`src/rtl/rr_arb_pkg.sv`:
```
// Shared definitions for the round-robin arbiter and its requester-side client bank.
package rr_arb_pkg;

  // Per-channel client state; SERVE means the channel was granted in the last registered cycle.
  typedef enum logic [1:0] {
    ST_IDLE  = 2'd0,
    ST_REQ   = 2'd1,
    ST_SERVE = 2'd2
  } client_state_e;

  // Number of requesters the arbiter and the client bank are built for.
  localparam int RR_NUM_REQ = 4;

  // One service slice: 3 seconds of a 50 MHz clock.
  localparam int RR_CLK_HZ       = 50_000_000;
  localparam int RR_SLICE_SEC    = 3;
  localparam int RR_SLICE_CYCLES = RR_CLK_HZ * RR_SLICE_SEC;

endpackage

```
`src/rtl/request_client_channel.sv`:
```
// One client channel: pending-job counter, accumulated service credit, state and overflow flag.
module request_client_channel
  import rr_arb_pkg::*;
#(
  parameter int CNT_W            = 3,
  parameter int MIN_GRANT_CYCLES = RR_SLICE_CYCLES
) (
  input  logic             clk,
  input  logic             reset,
  input  logic             job_in,
  input  logic             grant_in,
  output logic             request_out,
  output logic             job_done,
  output logic [CNT_W-1:0] pending_count,
  output logic             overflow
);

  localparam int                SVC_W    = $clog2(MIN_GRANT_CYCLES);
  localparam logic [SVC_W-1:0]  SVC_LAST = SVC_W'(MIN_GRANT_CYCLES - 1);
  localparam logic [CNT_W-1:0]  CNT_MAX  = {CNT_W{1'b1}};

  client_state_e    state_r;
  client_state_e    state_next_s;
  logic [CNT_W-1:0] count_r;
  logic [CNT_W-1:0] count_next_s;
  logic [SVC_W-1:0] svc_r;
  logic [SVC_W-1:0] svc_next_s;
  logic             serve_s;
  logic             complete_s;
  logic             overflow_next_s;
  logic             job_done_r;
  logic             overflow_r;

  // Request is a pure decode of the registered state, so grant_in never reaches it combinationally.
  assign request_out   = (state_r != ST_IDLE);
  assign job_done      = job_done_r;
  assign pending_count = count_r;
  assign overflow      = overflow_r;

  // Next-state logic: service credit, job retirement, arrivals with saturation, and state decode.
  always_comb begin
    serve_s         = 1'b0;
    complete_s      = 1'b0;
    svc_next_s      = svc_r;
    count_next_s    = count_r;
    overflow_next_s = overflow_r;
    state_next_s    = state_r;

    // Grants to a non-requesting channel earn no credit.
    serve_s    = request_out && grant_in;
    complete_s = serve_s && (svc_r == SVC_LAST);

    // Credit is kept across grant gaps and only wraps through completion.
    if (complete_s) begin
      svc_next_s = '0;
    end else if (serve_s) begin
      svc_next_s = svc_r + SVC_W'(1);
    end else begin
      svc_next_s = svc_r;
    end

    case ({job_in, complete_s})
      2'b10: begin
        if (count_r == CNT_MAX) begin
          overflow_next_s = 1'b1;
          count_next_s    = count_r;
        end else begin
          count_next_s    = count_r + CNT_W'(1);
        end
      end
      2'b01:   count_next_s = count_r - CNT_W'(1);
      default: count_next_s = count_r;
    endcase

    if (count_next_s == '0) begin
      state_next_s = ST_IDLE;
    end else if (grant_in) begin
      state_next_s = ST_SERVE;
    end else begin
      state_next_s = ST_REQ;
    end
  end

  // Channel state register with synchronous reset discarding jobs and credit.
  always_ff @(posedge clk) begin
    if (reset) begin
      state_r    <= ST_IDLE;
      count_r    <= '0;
      svc_r      <= '0;
      job_done_r <= 1'b0;
      overflow_r <= 1'b0;
    end else begin
      state_r    <= state_next_s;
      count_r    <= count_next_s;
      svc_r      <= svc_next_s;
      job_done_r <= complete_s;
      overflow_r <= overflow_next_s;
    end
  end

endmodule

```
`src/rtl/request_client_bank.sv`:
```
// Bank of client channels feeding the round-robin arbiter, with a grant-protocol checker.
module request_client_bank
  import rr_arb_pkg::*;
#(
  parameter int NUM_REQ          = RR_NUM_REQ,
  parameter int CNT_W            = 3,
  parameter int MIN_GRANT_CYCLES = RR_SLICE_CYCLES
) (
  input  logic                     clk,
  input  logic                     reset,
  input  logic [NUM_REQ-1:0]       job_in,
  input  logic [NUM_REQ-1:0]       grant_in,
  output logic [NUM_REQ-1:0]       request_out,
  output logic [NUM_REQ-1:0]       job_done,
  output logic [NUM_REQ*CNT_W-1:0] pending_count,
  output logic [NUM_REQ-1:0]       overflow,
  output logic                     grant_error
);

  logic stray_grant_s;
  logic multi_grant_s;

  for (genvar g = 0; g < NUM_REQ; g++) begin : g_chan
    request_client_channel #(
      .CNT_W            (CNT_W),
      .MIN_GRANT_CYCLES (MIN_GRANT_CYCLES)
    ) u_chan (
      .clk           (clk),
      .reset         (reset),
      .job_in        (job_in[g]),
      .grant_in      (grant_in[g]),
      .request_out   (request_out[g]),
      .job_done      (job_done[g]),
      .pending_count (pending_count[g*CNT_W +: CNT_W]),
      .overflow      (overflow[g])
    );
  end

  // Detect a grant to an idle channel or more than one grant at once.
  always_comb begin
    stray_grant_s = 1'b0;
    multi_grant_s = 1'b0;
    stray_grant_s = ((grant_in & ~request_out) != '0);
    multi_grant_s = ((grant_in & (grant_in - NUM_REQ'(1))) != '0);
  end

  // Sticky protocol-violation flag, cleared only by reset.
  always_ff @(posedge clk) begin
    if (reset) begin
      grant_error <= 1'b0;
    end else begin
      grant_error <= grant_error | stray_grant_s | multi_grant_s;
    end
  end

endmodule

```
`config.mk`:
```
export PLATFORM = ihp-sg13g2
export DESIGN_NAME = request_client_bank
export DESIGN_NICKNAME = d
export VERILOG_FILES = /design/src/rtl/rr_arb_pkg.sv /design/src/rtl/request_client_channel.sv /design/src/rtl/request_client_bank.sv
export SDC_FILE = /design/constraint.sdc
export NUM_CORES = 1
export LEC_CHECK = 0
export BUFFER_PORTS_ARGS = -buffer_cell sg13g2_buf_2
export CORE_MARGIN = 20
export CORE_UTILIZATION = 49
export CTS_CLUSTER_DIAMETER = 50
export DETAILED_ROUTE_END_ITERATION = 6
export PLACE_DENSITY = 0.68
export SETUP_SLACK_MARGIN = 0.2
export SLEW_MARGIN = 20
export SYNTH_ARGS = -nofsm -noshare
export SYNTH_HDL_FRONTEND = slang
export SYNTH_HIERARCHICAL = 1
export SYNTH_SLANG_ARGS = --single-unit
```
`constraint.sdc`:
```
create_clock -name clk -period 3.36 [get_ports clk]
set_input_delay 0.168 -clock clk [delete_from_list [all_inputs] [get_ports clk]]
set_output_delay 0.168 -clock clk [all_outputs]
set_load 0.02 [all_outputs]
```
`ihp-sg13g2_excerpts/config.mk`:
```
# From ihp-sg13g2/config.mk (excerpt)
# The design's config.mk overrides what is set with ?=.
export DONT_USE_CELLS += \
sg13g2_lgcp_1 \
sg13g2_sighold \
sg13g2_slgcp_1 \
sg13g2_dfrbp_2
export IO_PLACER_V ?= Metal2
export IO_PLACER_H ?= Metal3
export MIN_ROUTING_LAYER    ?= Metal2
export MAX_ROUTING_LAYER    ?= Metal5
```
`ihp-sg13g2_excerpts/tech.lef`:
```
# From ihp-sg13g2/lef/sg13g2_tech.lef (excerpt)
LAYER Metal1
  TYPE ROUTING ;
  DIRECTION HORIZONTAL ;
  PITCH 0.42 ;
  WIDTH 0.16 ;
END Metal1
LAYER Metal2
  TYPE ROUTING ;
  DIRECTION VERTICAL ;
  PITCH 0.48 ;
  WIDTH 0.20 ;
END Metal2
LAYER Metal3
  TYPE ROUTING ;
  DIRECTION HORIZONTAL ;
  PITCH 0.42 ;
  WIDTH 0.20 ;
END Metal3
LAYER Metal4
  TYPE ROUTING ;
  DIRECTION VERTICAL ;
  PITCH 0.48 ;
  WIDTH 0.20 ;
END Metal4
LAYER Metal5
  TYPE ROUTING ;
  DIRECTION HORIZONTAL ;
  PITCH 0.42 ;
  WIDTH 0.20 ;
END Metal5
# From ihp-sg13g2/lef/sg13g2_stdcell.lef (excerpt)
SITE CoreSite
  CLASS CORE ;
  SIZE 0.48 BY 3.78 ;
END CoreSite
```
`ihp-sg13g2_excerpts/setRC.tcl`:
```
# From ihp-sg13g2/setRC.tcl (excerpt)
# kohm/um and pF/um, for estimates until the routed wires are extracted.
set_layer_rc -layer Metal2 -resistance 2.53519E-03 -capacitance 1.69121E-04
set_layer_rc -layer Metal3 -resistance 1.54329E-03 -capacitance 1.82832E-04
set_layer_rc -layer Metal4 -resistance 6.31424E-04 -capacitance 1.66454E-04
set_layer_rc -layer Metal5 -resistance 6.84051E-04 -capacitance 8.57431E-05
set_wire_rc -signal -resistance 2.07259E-03 -capacitance 1.73072E-04
set_wire_rc -clock -resistance 2.48603E-03 -capacitance 1.44812E-04
```
`ihp-sg13g2_excerpts/cells.lib`:
```
/* Parts of the Liberty data used for synthesis and timing (excerpt, values as in the source). It
   holds, for a selection of cell families, the type with the most instances after synthesis of run
   1. It also covers part of the worst setup path after synthesis of run 1. Some of that path's arcs
   have their delay table, in full. Everything else is left out. */
/* ihp-sg13g2/lib/sg13g2_stdcell_typ_1p20V_25C.lib */
library (sg13g2_stdcell_typ_1p20V_25C) {
  delay_model : table_lookup;
  capacitive_load_unit (1,pf);
  leakage_power_unit : "1pW";
  time_unit : "1ns";
  voltage_unit : "1V";
  input_threshold_pct_fall : 50;
  input_threshold_pct_rise : 50;
  nom_temperature : 25;
  nom_voltage : 1.2;
  output_threshold_pct_fall : 50;
  output_threshold_pct_rise : 50;
  slew_lower_threshold_pct_fall : 20;
  slew_lower_threshold_pct_rise : 20;
  slew_upper_threshold_pct_fall : 80;
  slew_upper_threshold_pct_rise : 80;
  operating_conditions (sg13g2_stdcell_typ_1p20V_25C) {
    process : 1;
    temperature : 25;
    voltage : 1.2;
  }
  lu_table_template (TIMING_DELAY_7x7ds1) {
    variable_1 : input_net_transition;
    variable_2 : total_output_net_capacitance;
  }
  cell (sg13g2_dfrbpq_1) {
    area : 48.9888;
    cell_leakage_power : 510.516;
    pin (Q) {
      direction : "output";
      function : "IQ";
      timing () {
        related_pin : "CLK";
        timing_sense : non_unate;
        timing_type : rising_edge;
        cell_rise (TIMING_DELAY_7x7ds1) {
          index_1 ("0.0186, 0.0966, 0.174, 0.3294, 0.6408, 1.263, 2.5074");
          index_2 ("0.001, 0.0234, 0.039, 0.0648, 0.108, 0.18, 0.3");
          values ( \
            "0.156312, 0.221556, 0.264872, 0.336742, 0.456284, 0.655461, 0.98727", \
            "0.193883, 0.259702, 0.303134, 0.374646, 0.494267, 0.693571, 1.02603", \
            "0.219552, 0.28525, 0.328671, 0.400172, 0.519756, 0.718981, 1.05283", \
            "0.258003, 0.323679, 0.367198, 0.438686, 0.558207, 0.75734, 1.0894", \
            "0.313349, 0.378983, 0.422406, 0.494019, 0.613563, 0.812697, 1.14462", \
            "0.389671, 0.455303, 0.498808, 0.570266, 0.689911, 0.889149, 1.22102", \
            "0.492522, 0.55849, 0.601935, 0.673454, 0.793027, 0.992345, 1.32417" \
          );
        }
      }
    }
    pin (CLK) {
      direction : "input";
      capacitance : 0.00276968;
    }
    pin (D) {
      direction : "input";
      capacitance : 0.00141962;
    }
    pin (RESET_B) {
      direction : "input";
      capacitance : 0.00508666;
    }
    ff (IQ,IQN) {
      clear : "RESET_B'";
      clocked_on : "CLK";
      next_state : "D";
    }
  }
  cell (sg13g2_nor2_1) {
    area : 7.2576;
    cell_leakage_power : 82.9235;
    pin (Y) {
      direction : "output";
      function : "!(A+B)";
    }
    pin (A) {
      direction : "input";
      capacitance : 0.00304068;
    }
    pin (B) {
      direction : "input";
      capacitance : 0.00291906;
    }
  }
  cell (sg13g2_or3_1) {
    area : 12.7008;
    pin (X) {
      direction : "output";
      function : "(A+B+C)";
      timing () {
        related_pin : "C";
        timing_sense : positive_unate;
        timing_type : combinational;
        cell_fall (TIMING_DELAY_7x7ds1) {
          index_1 ("0.0186, 0.0966, 0.174, 0.3294, 0.6408, 1.263, 2.5074");
          index_2 ("0.001, 0.0234, 0.039, 0.0648, 0.108, 0.18, 0.3");
          values ( \
            "0.11264, 0.18736, 0.225768, 0.284654, 0.381402, 0.541525, 0.807811", \
            "0.141305, 0.216676, 0.254781, 0.314059, 0.410709, 0.570823, 0.837259", \
            "0.164365, 0.241043, 0.27962, 0.339115, 0.436031, 0.596188, 0.862563", \
            "0.199386, 0.278259, 0.316905, 0.37684, 0.474305, 0.634851, 0.901166", \
            "0.247848, 0.333104, 0.372336, 0.432446, 0.529649, 0.690653, 0.957826", \
            "0.310212, 0.407046, 0.448191, 0.509213, 0.606431, 0.766258, 1.0334", \
            "0.393843, 0.510343, 0.555991, 0.619816, 0.718433, 0.879112, 1.14576" \
          );
        }
      }
    }
    pin (A) {
      direction : "input";
      capacitance : 0.00259423;
    }
    pin (B) {
      direction : "input";
      capacitance : 0.00252763;
    }
    pin (C) {
      direction : "input";
      capacitance : 0.00240308;
    }
  }
  cell (sg13g2_xor2_1) {
    area : 14.5152;
    cell_leakage_power : 184.817;
    pin (X) {
      direction : "output";
      function : "(A^B)";
    }
    pin (A) {
      direction : "input";
      capacitance : 0.00574527;
    }
    pin (B) {
      direction : "input";
      capacitance : 0.00513561;
    }
  }
}
```
## The excerpt's cells in the synthesized netlist of run 1

Instances and area:

| cell type | number | total area (sq um) |
|---|---|---|
| dfrbpq_1 | 141 | 6907.4 |
| nor2_1 | 140 | 1016.1 |
| xor2_1 | 60 | 870.9 |
| or3_1 | 8 | 101.6 |
| types not in the excerpt (24) | 440 | 4389.0 |
| total | 789 | 13285.0 |

## Cell delays on the worst setup path before layout of run 1

No wires, ideal clock.

- Path kind: register to register
- Launch clock arrival: 0.0000 ns

Arcs:

| cell type | timing arc | edge in and out | input transition (ns) | output load (pF) | arc delay (ns) |
|---|---|---|---|---|---|
| dfrbpq_1 | CLK->Q | rise->rise | 0.0000 | 0.0151 | 0.1885 |
| nand4_1 | B->Y | rise->fall | 0.0714 | 0.0084 | 0.1492 |
| or4_1 | B->X | fall->fall | 0.1346 | 0.0120 | 0.2603 |
| nor4_2 | A->Y | fall->rise | 0.0709 | 0.0331 | 0.3213 |
| nand4_1 | D->Y | rise->fall | 0.3347 | 0.0105 | 0.2390 |
| or3_1 | C->X | fall->fall | 0.1690 | 0.0030 | 0.1697 |
| a21oi_1 | A2->Y | fall->rise | 0.0370 | 0.0014 | 0.0640 |

- Data arrival time: 1.3920 ns
- Data required time: 3.2346 ns
- Path slack: 1.8426 ns

==> results.ini, run 1 <==
[run_status]
status = finished, violations left
violations = fanout limit

[setup_path]
criticalPathCategory = reg2reg
r2r-start = g_chan[0].u_chan/svc_r[20]$_SDFFE_PP0P_
cp.arrival_ps = 1990
critPathLaunchType = flop
slowest_stage = nand4_1
path_delay_family = simple AND/OR/NAND/NOR gates
path_buf_inv = 2
path_cells = nand4_1 > nor4_1 > nand4_1 > nand2_1 > buf_1 > buf_1 > nor2_1
cp_data_required_time_ps = 3610
path_depth = 7
reg2reg_to = g_chan[0].u_chan/svc_r[9]$_SDFFE_PP0P_
crit_fanout = 7
cp-end-kind = flop
max_stage_delay_ps = 420
rrSetupSlack_ps = 1610
r2r_cells = 7

[synthesis]
ys_ff_latch = 141
yosys-top-cells-area = dfrbpq_1, nor2_1, xor2_1, xnor2_1, nand4_1
yosys.area.top_type = dfrbpq_1
synth_warnings = 7
syn_inst = 789
synth_area_um2 = 13290
post_synth.cell_area_avg_um2 = 16.84
ys_seq_area_share_pct = 51.99
yosys.area.top_type_share_pct = 51.99
ys_types = 28

[cells_and_area]
layout-area-overhead-vs-synth_pct = 23.20
final_util_pct = 62.80
fin_nets = 1038
drive_above_1_share_pct = 8.566
diodes = 0
fill_cells = 1342

[power_and_ir_drop]
vdd_drop_max_mv = 10.88
power_frac_clock_pct = 44.9
totalPowerFinal_mw = 4.478
p_leak_nw = 688.5
powerDensity_nw_per_um2 = 273.6
netSwitchingPower_uw = 698.1
switching_share_pct = 15.59
internal_power_mw = 3.779
p_seq_share_pct = 51.9
combPwrFrac_pct = 3.3

[floorplanning]
start_util_pct = 50.97
die-area_um2 = 41890
rows = 42
n_tap_cell = 0
die_h_um = 204.7
core_area_um2 = 26060
ios = 35
die_x_um = 204.7

[global_route]
grt_max_degree = 17
gr-total-overflow = 0
grt_pass1_vias = 5583
grt_use_total_pct = 6.295
grt_pass1_wl_um = 31950
antenna_found_initial = 0

[sta]
relSlewSlack_pct = 83.68
period_share_pct = 51.99
worst_slew_pin_slew_ps = 409.2
hold_viol = 0
period_minus_slack_ps = 1747
fmax_mhz = 572.4
rsz0062_at_grt = false
final_max_slew_viol_count = 0
skew_ps = 5.838
setup_tns_ps = 0
setup_viol = 0
drv_fanout = 1
setup_ws_ps = 1613
timing.hold.ws_ps = 290.4

[route]
routed_via_density = 5.348
postRouteAntennaNets = 0
routed_wl_um = 19230
drc = 0
drt_iter0_drc = 218
post_drt_wl_per_cell_um = 18.51
dr.pass1.iters = 4
dr_total_vias = 5557

[clock_tree]
clk_pin_slew_ps = 30
cts_buffers = 49
cts_tree = done
clk_latency_ps = 370
clk_path_buf_depth = 3
cts_sinks = 141
post_cts_resized = 0
cts-root-buf = buf_8
h-tree-depth = 5

[placed_design]
io_buffers = 34
place.gp.congestion = 0.4838
place_ws_ps = 1618
dp_hpwl_um = 14070

[hold_path]
min_from = g_chan[1].u_chan/overflow$_SDFFE_PP0P_
holdCritPathClass = reg2reg
holdPathStages = 2
min_to = g_chan[1].u_chan/overflow$_SDFFE_PP0P_

[run]
maxCapViolCount = 0

-- metrics by stage --
| step | instance area, um^2 | instances |
|---|---|---|
| after floorplan | 14270 | 925 |
| after global placement | 14650 | 968 |
| after detailed placement | 14650 | 968 |
| after CTS | 16370 | 1039 |
| after global routing | 16370 | 1039 |
| final | 16370 | 1039 |
-- sequential cells by signal, summed over array words and instances, names as in the netlist --
name                         flops
g_chan.u_chan/pending_count     12
g_chan.u_chan/svc_r            112
g_chan.u_chan/state_r            8
g_chan.u_chan/job_done           4
grant_error                      1
g_chan.u_chan/overflow           4
-- placed cells by master (no fill, tap or decap) --
cell type / n
dfrbpq_1: 141
tiehi: 141
nor2_1: 140
xor2_1: 60
nand2_1: 57
xnor2_1: 52
inv_1: 51
nand4_1: 48
buf_2: 34
o21ai_1: 33
buf_8: 33
buf_1: 33
nand3_1: 28
nor4_1: 28
and2_1: 28
a21oi_1: 20
nor3_1: 20
buf_16: 16
nand2b_1: 14
mux2_1: 12
dlygate4sd3_1: 9
or4_1: 8
or3_1: 8
or2_1: 4
nor4_2: 4
and3_1: 4
and4_1: 4
nand3b_1: 4
a21oi_2: 2
nor2b_1: 1
a22oi_1: 1
a21o_1: 1
-- worst min-delay path, cell delays in order, from the launching register on --
cell      delay (ps)
dfrbpq_1         170
inv_1             30
a21oi_1           50
-- how the worst max path moves through the flow --
| stage | from | to | slack (ps) |
|---|---|---|---|
| floorplan | g_chan[0].u_chan/svc_r[4]$_SDFFE_PP0P_ | g_chan[0].u_chan/svc_r[23]$_SDFFE_PP0P_ | 1840 |
| global placement | g_chan[3].u_chan/svc_r[20]$_SDFFE_PP0P_ | g_chan[3].u_chan/svc_r[1]$_SDFFE_PP0P_ | 1690 |
| detailed placement | g_chan[0].u_chan/svc_r[23]$_SDFFE_PP0P_ | g_chan[0].u_chan/svc_r[9]$_SDFFE_PP0P_ | 1620 |
| CTS | g_chan[3].u_chan/svc_r[3]$_SDFFE_PP0P_ | g_chan[3].u_chan/svc_r[1]$_SDFFE_PP0P_ | 1570 |
| global route | g_chan[3].u_chan/svc_r[3]$_SDFFE_PP0P_ | g_chan[3].u_chan/svc_r[1]$_SDFFE_PP0P_ | 1380 |
| finish | g_chan[0].u_chan/svc_r[20]$_SDFFE_PP0P_ | g_chan[0].u_chan/svc_r[9]$_SDFFE_PP0P_ | 1610 |
-- final cells by class --
class	instances	area (um^2)	area share, %
clock buffers	49	1504	9.190
repair buffers	76	694.9	4.246
inverters	38	206.8	1.264
tie cells	141	1023	6.252
clock inverters	13	70.76	0.4323
multi-input cells	581	5960	36.42
flip-flops and latches	141	6907	42.20
-- Yosys cell counts --
master    number
or4_1          8
and4_1         4
nor2b_1        1
a21o_1         1
nor4_1        28
a21oi_1       20
xor2_1        60
nor4_2         4
nor3_1        20
a22oi_1        1
xnor2_1       52
nand3_1       28
mux2_1        12
or3_1          8
o21ai_1       33
nand3b_1       4
dfrbpq_1     141
nand4_1       48
inv_1         38
or2_1          4
and2_1        28
and3_1         4
buf_1         24
nand2_1       57
nor2_1       140
a21oi_2        2
tiehi          5
nand2b_1      14
-- per-layer routing --
metal / vias to the layer above / track usage [%] / routed length (um)
Metal5: - / 0 / 0
Metal4: 0 / 0 / 206
Metal1: 3140 / - / -
Metal2: 2365 / 15.83 / 10790
Metal3: 52 / 9.991 / 8241
-- cell families (layout without fill, tap and decap cells) --
kind of cell / count (synthesis) / after routing / synth area share [%]
XOR/XNOR: 112 / 112 / 12.24
buffers and inverters: 62 / 176 / 2.868
AO/OA/AOI/OAI: 57 / 57 / 4.015
AND/OR/NAND/NOR: 400 / 400 / 26.97
other: 5 / 141 / 0.2732
flip-flops: 141 / 141 / 51.99
multiplexers: 12 / 12 / 1.639
-- repair_timing --
item                                    in CTS  in global routing
setup buffers                                0                  0
hold buffers                                 9                  0
hold endpoints to repair                    14                  0
endpoints found under the setup margin       0                  0
-- power by group through the flow --
stage / Combinational (mW) / Clock (mW) / Sequential (mW)
CTS: 0.147 / 2.04 / 2.32
global route: 0.166 / 2.13 / 2.32
global placement: 0.138 / 0 / 2.34
finish: 0.146 / 2.01 / 2.32
floorplan: 0.0893 / 0 / 2.34
detailed placement: 0.139 / 0 / 2.34
(Power assumes the default switching activity.)
==> run 2, diff against run 1 <==
--- a/config.mk
+++ b/config.mk
@@ -10,7 +10,7 @@
 export CORE_UTILIZATION = 49
 export CTS_CLUSTER_DIAMETER = 50
 export DETAILED_ROUTE_END_ITERATION = 6
-export PLACE_DENSITY = 0.68
+export PLACE_DENSITY = 0.71
 export SETUP_SLACK_MARGIN = 0.2
 export SLEW_MARGIN = 20
 export SYNTH_ARGS = -nofsm -noshare
==> constraint.sdc (replaced) <==
create_clock -name clk -period 1.59 [get_ports clk]
set_input_delay 0.0795 -clock clk [delete_from_list [all_inputs] [get_ports clk]]
set_output_delay 0.0795 -clock clk [all_outputs]
set_load 0.02 [all_outputs]
==> results.ini, run 2 (synthesis gave the netlist of run 1 again) <==
[sta]
setup_viol = 0
period_minus_slack_ps = 1440
relSlewSlack_pct = 88.95
setup_ws_ps = 149.7
period_share_pct = 90.58
setup_tns_ps = 0
hold_viol = 0
final_max_slew_viol_count = 0
drv_fanout = 1
rsz0062_at_grt = true
worst_slew_pin_slew_ps = 277.0
fmax_mhz = 694.3
skew_ps = 6.692

[route]
drt_iter0_drc = 220
post_drt_wl_per_cell_um = 19.24
routed_via_density = 5.227
routed_wl_um = 21780
dr_total_vias = 5917
dr.pass1.iters = 4
drc = 0
postRouteAntennaNets = 0

[global_route]
grt_pass1_vias = 5855
grt_max_degree = 17
grt_use_total_pct = 6.722
gr-total-overflow = 0
gr-usage-metal2_pct = 17.75
grt_pass1_wl_um = 34190
use_metal3_pct = 10.02
busiest_layer = Metal2
antenna_found_initial = 0
grt.metal4_usage_pct = 0

[run_status]
status = finished, violations left
violations = fanout limit

[hold_path]
holdCritPathClass = in2reg
holdPathStages = 3
min_from = grant_in[0]
min_to = g_chan[0].u_chan/state_r[0]$_SDFF_PP0_

[setup_path]
slowest_stage = or4_1
cp_data_required_time_ps = 1830
path_cells = nand4_1 > or4_1 > nor4_2 > buf_2 > nand4_1 > buf_2 > o21ai_1 > a21oi_1
r2r-start = g_chan[3].u_chan/svc_r[6]$_SDFFE_PP0P_
critPathLaunchType = flop
crit_fanout = 3
rrSetupSlack_ps = 150
reg2reg_to = g_chan[3].u_chan/svc_r[23]$_SDFFE_PP0P_
r2r_cells = 8
max_stage_delay_ps = 270
cp.arrival_ps = 1680
criticalPathCategory = reg2reg
cp-end-kind = flop

[cells_and_area]
final_cell_mix = tiehi, nor2_1, dfrbpq_1, buf_1, xor2_1
diodes = 0
fill_cells = 1284
layout-area-overhead-vs-synth_pct = 31.84
fin_nets = 1131
drive_above_1_share_pct = 15.37
regMostFlops = g_chan.u_chan/svc_r
final-instance-count-excl-fill = 1132
largest_register_ffs = 112
finalInstanceArea_um2 = 17510
final_common_cell = tiehi

[power_and_ir_drop]
vdd_drop_max_mv = 8.898
powerDensity_nw_per_um2 = 543.5
p_leak_nw = 633.3

[placed_design]
place.gp.congestion = 0.4706
dp.cells = 987
dp_hpwl_um = 14760
placed_cell_area_um2 = 14870
io_buffers = 34
place_ws_ps = 72.23

[floorplanning]
die_x_um = 204.7
start_util_pct = 50.97
n_tap_cell = 0
core_area_um2 = 26060
die_h_um = 204.7
die-area_um2 = 41890
rows = 42
ios = 35

[clock_tree]
clk_pin_slew_ps = 20
cts_buffers = 49
clk_path_buf_depth = 3
cts_sinks = 141
clk_latency_ps = 370
h-tree-depth = 5
cts-root-buf = buf_8
cts_tree = done

[run]
maxCapViolCount = 0

run 2: changes by cell type in the layout (fill, tap and decap cells not counted), moves of 8 or more:
cell | previous run | this run
buf_1 | 33 | 88
buf_2 | 34 | 59
dfrbpq_1 | 141 | 120
dfrbpq_2 | 0 | 21
nor4_1 | 28 | 13
nor4_2 | 4 | 19
buf_8 | 33 | 41
run 2: worst max path at each step:
stage,slack (ps),to,from
3_5_place_dp,70,g_chan[3].u_chan/svc_r[19]$_SDFFE_PP0P_,g_chan[3].u_chan/svc_r[4]$_SDFFE_PP0P_
2_1_floorplan,160,g_chan[0].u_chan/svc_r[23]$_SDFFE_PP0P_,g_chan[0].u_chan/svc_r[3]$_SDFFE_PP0P_
5_1_grt,50,g_chan[3].u_chan/svc_r[23]$_SDFFE_PP0P_,g_chan[3].u_chan/svc_r[6]$_SDFFE_PP0P_
6_report,150,g_chan[3].u_chan/svc_r[23]$_SDFFE_PP0P_,g_chan[3].u_chan/svc_r[6]$_SDFFE_PP0P_
3_3_place_gp,120,g_chan[0].u_chan/pending_count[0]$_SDFF_PP0_,g_chan[0].u_chan/svc_r[20]$_SDFFE_PP0P_
4_1_cts,170,g_chan[3].u_chan/svc_r[23]$_SDFFE_PP0P_,g_chan[3].u_chan/svc_r[6]$_SDFFE_PP0P_
run 2: metrics by stage:
stage / hold slack, ps / utilization [%] / total power, mW
2_1_floorplan: 129.4 / - / 5.139
3_3_place_gp: 263.5 / 57.05 / 5.249
3_5_place_dp: 268.5 / 57.05 / 5.253
4_1_cts: 240.5 / 64.59 / 9.562
5_1_grt: 260.4 / 67.20 / 9.797
6_report: 263.8 / 67.20 / 9.519
run 2: critical path, delay by kind of cell, from the launching register on:
family	cells	cell delay [ps]
buf+inv	2	260
flops	1	180
compound gates	2	170
simple gates	4	700
run 2: repair_timing:
action | CTS | global route
hold endpoints to repair | 13 | 0
hold buffers | 9 | 0
setup buffers | 27 | 47
pin swaps | 11 | 39
resized for setup | 13 | 55
setup endpoints to repair | 59 | 98
run 2: per-layer routing:
metal   vias up  routed length [um]  part of all wire [%]
Metal2     2529               12850                    59
Metal5        -                   0                     0
Metal4        0                 441                   2.0
Metal3       65                8483                    39
Metal1     3323                   -                     -
run 2: layout make-up:
type | count | area (um^2) | share of cell area (%)
clock buffer | 49 | 1504 | 8.588
timing repair buffer | 169 | 1582 | 9.033
inverter | 38 | 206.8 | 1.181
multi-input combinational | 581 | 6182 | 35.29
sequential | 141 | 6946 | 39.66
tie | 141 | 1023 | 5.843
clock inverter | 13 | 70.76 | 0.4040
run 2: power breakdown:
| group | total, mW | switching, mW | internal [mW] |
|---|---|---|---|
| combinational | 0.330 | 0.204 | 0.126 |
| sequential | 4.91 | 0.0352 | 4.87 |
| clock | 4.28 | 1.28 | 3.00 |
| total | 9.52 | 1.52 | 8.00 |
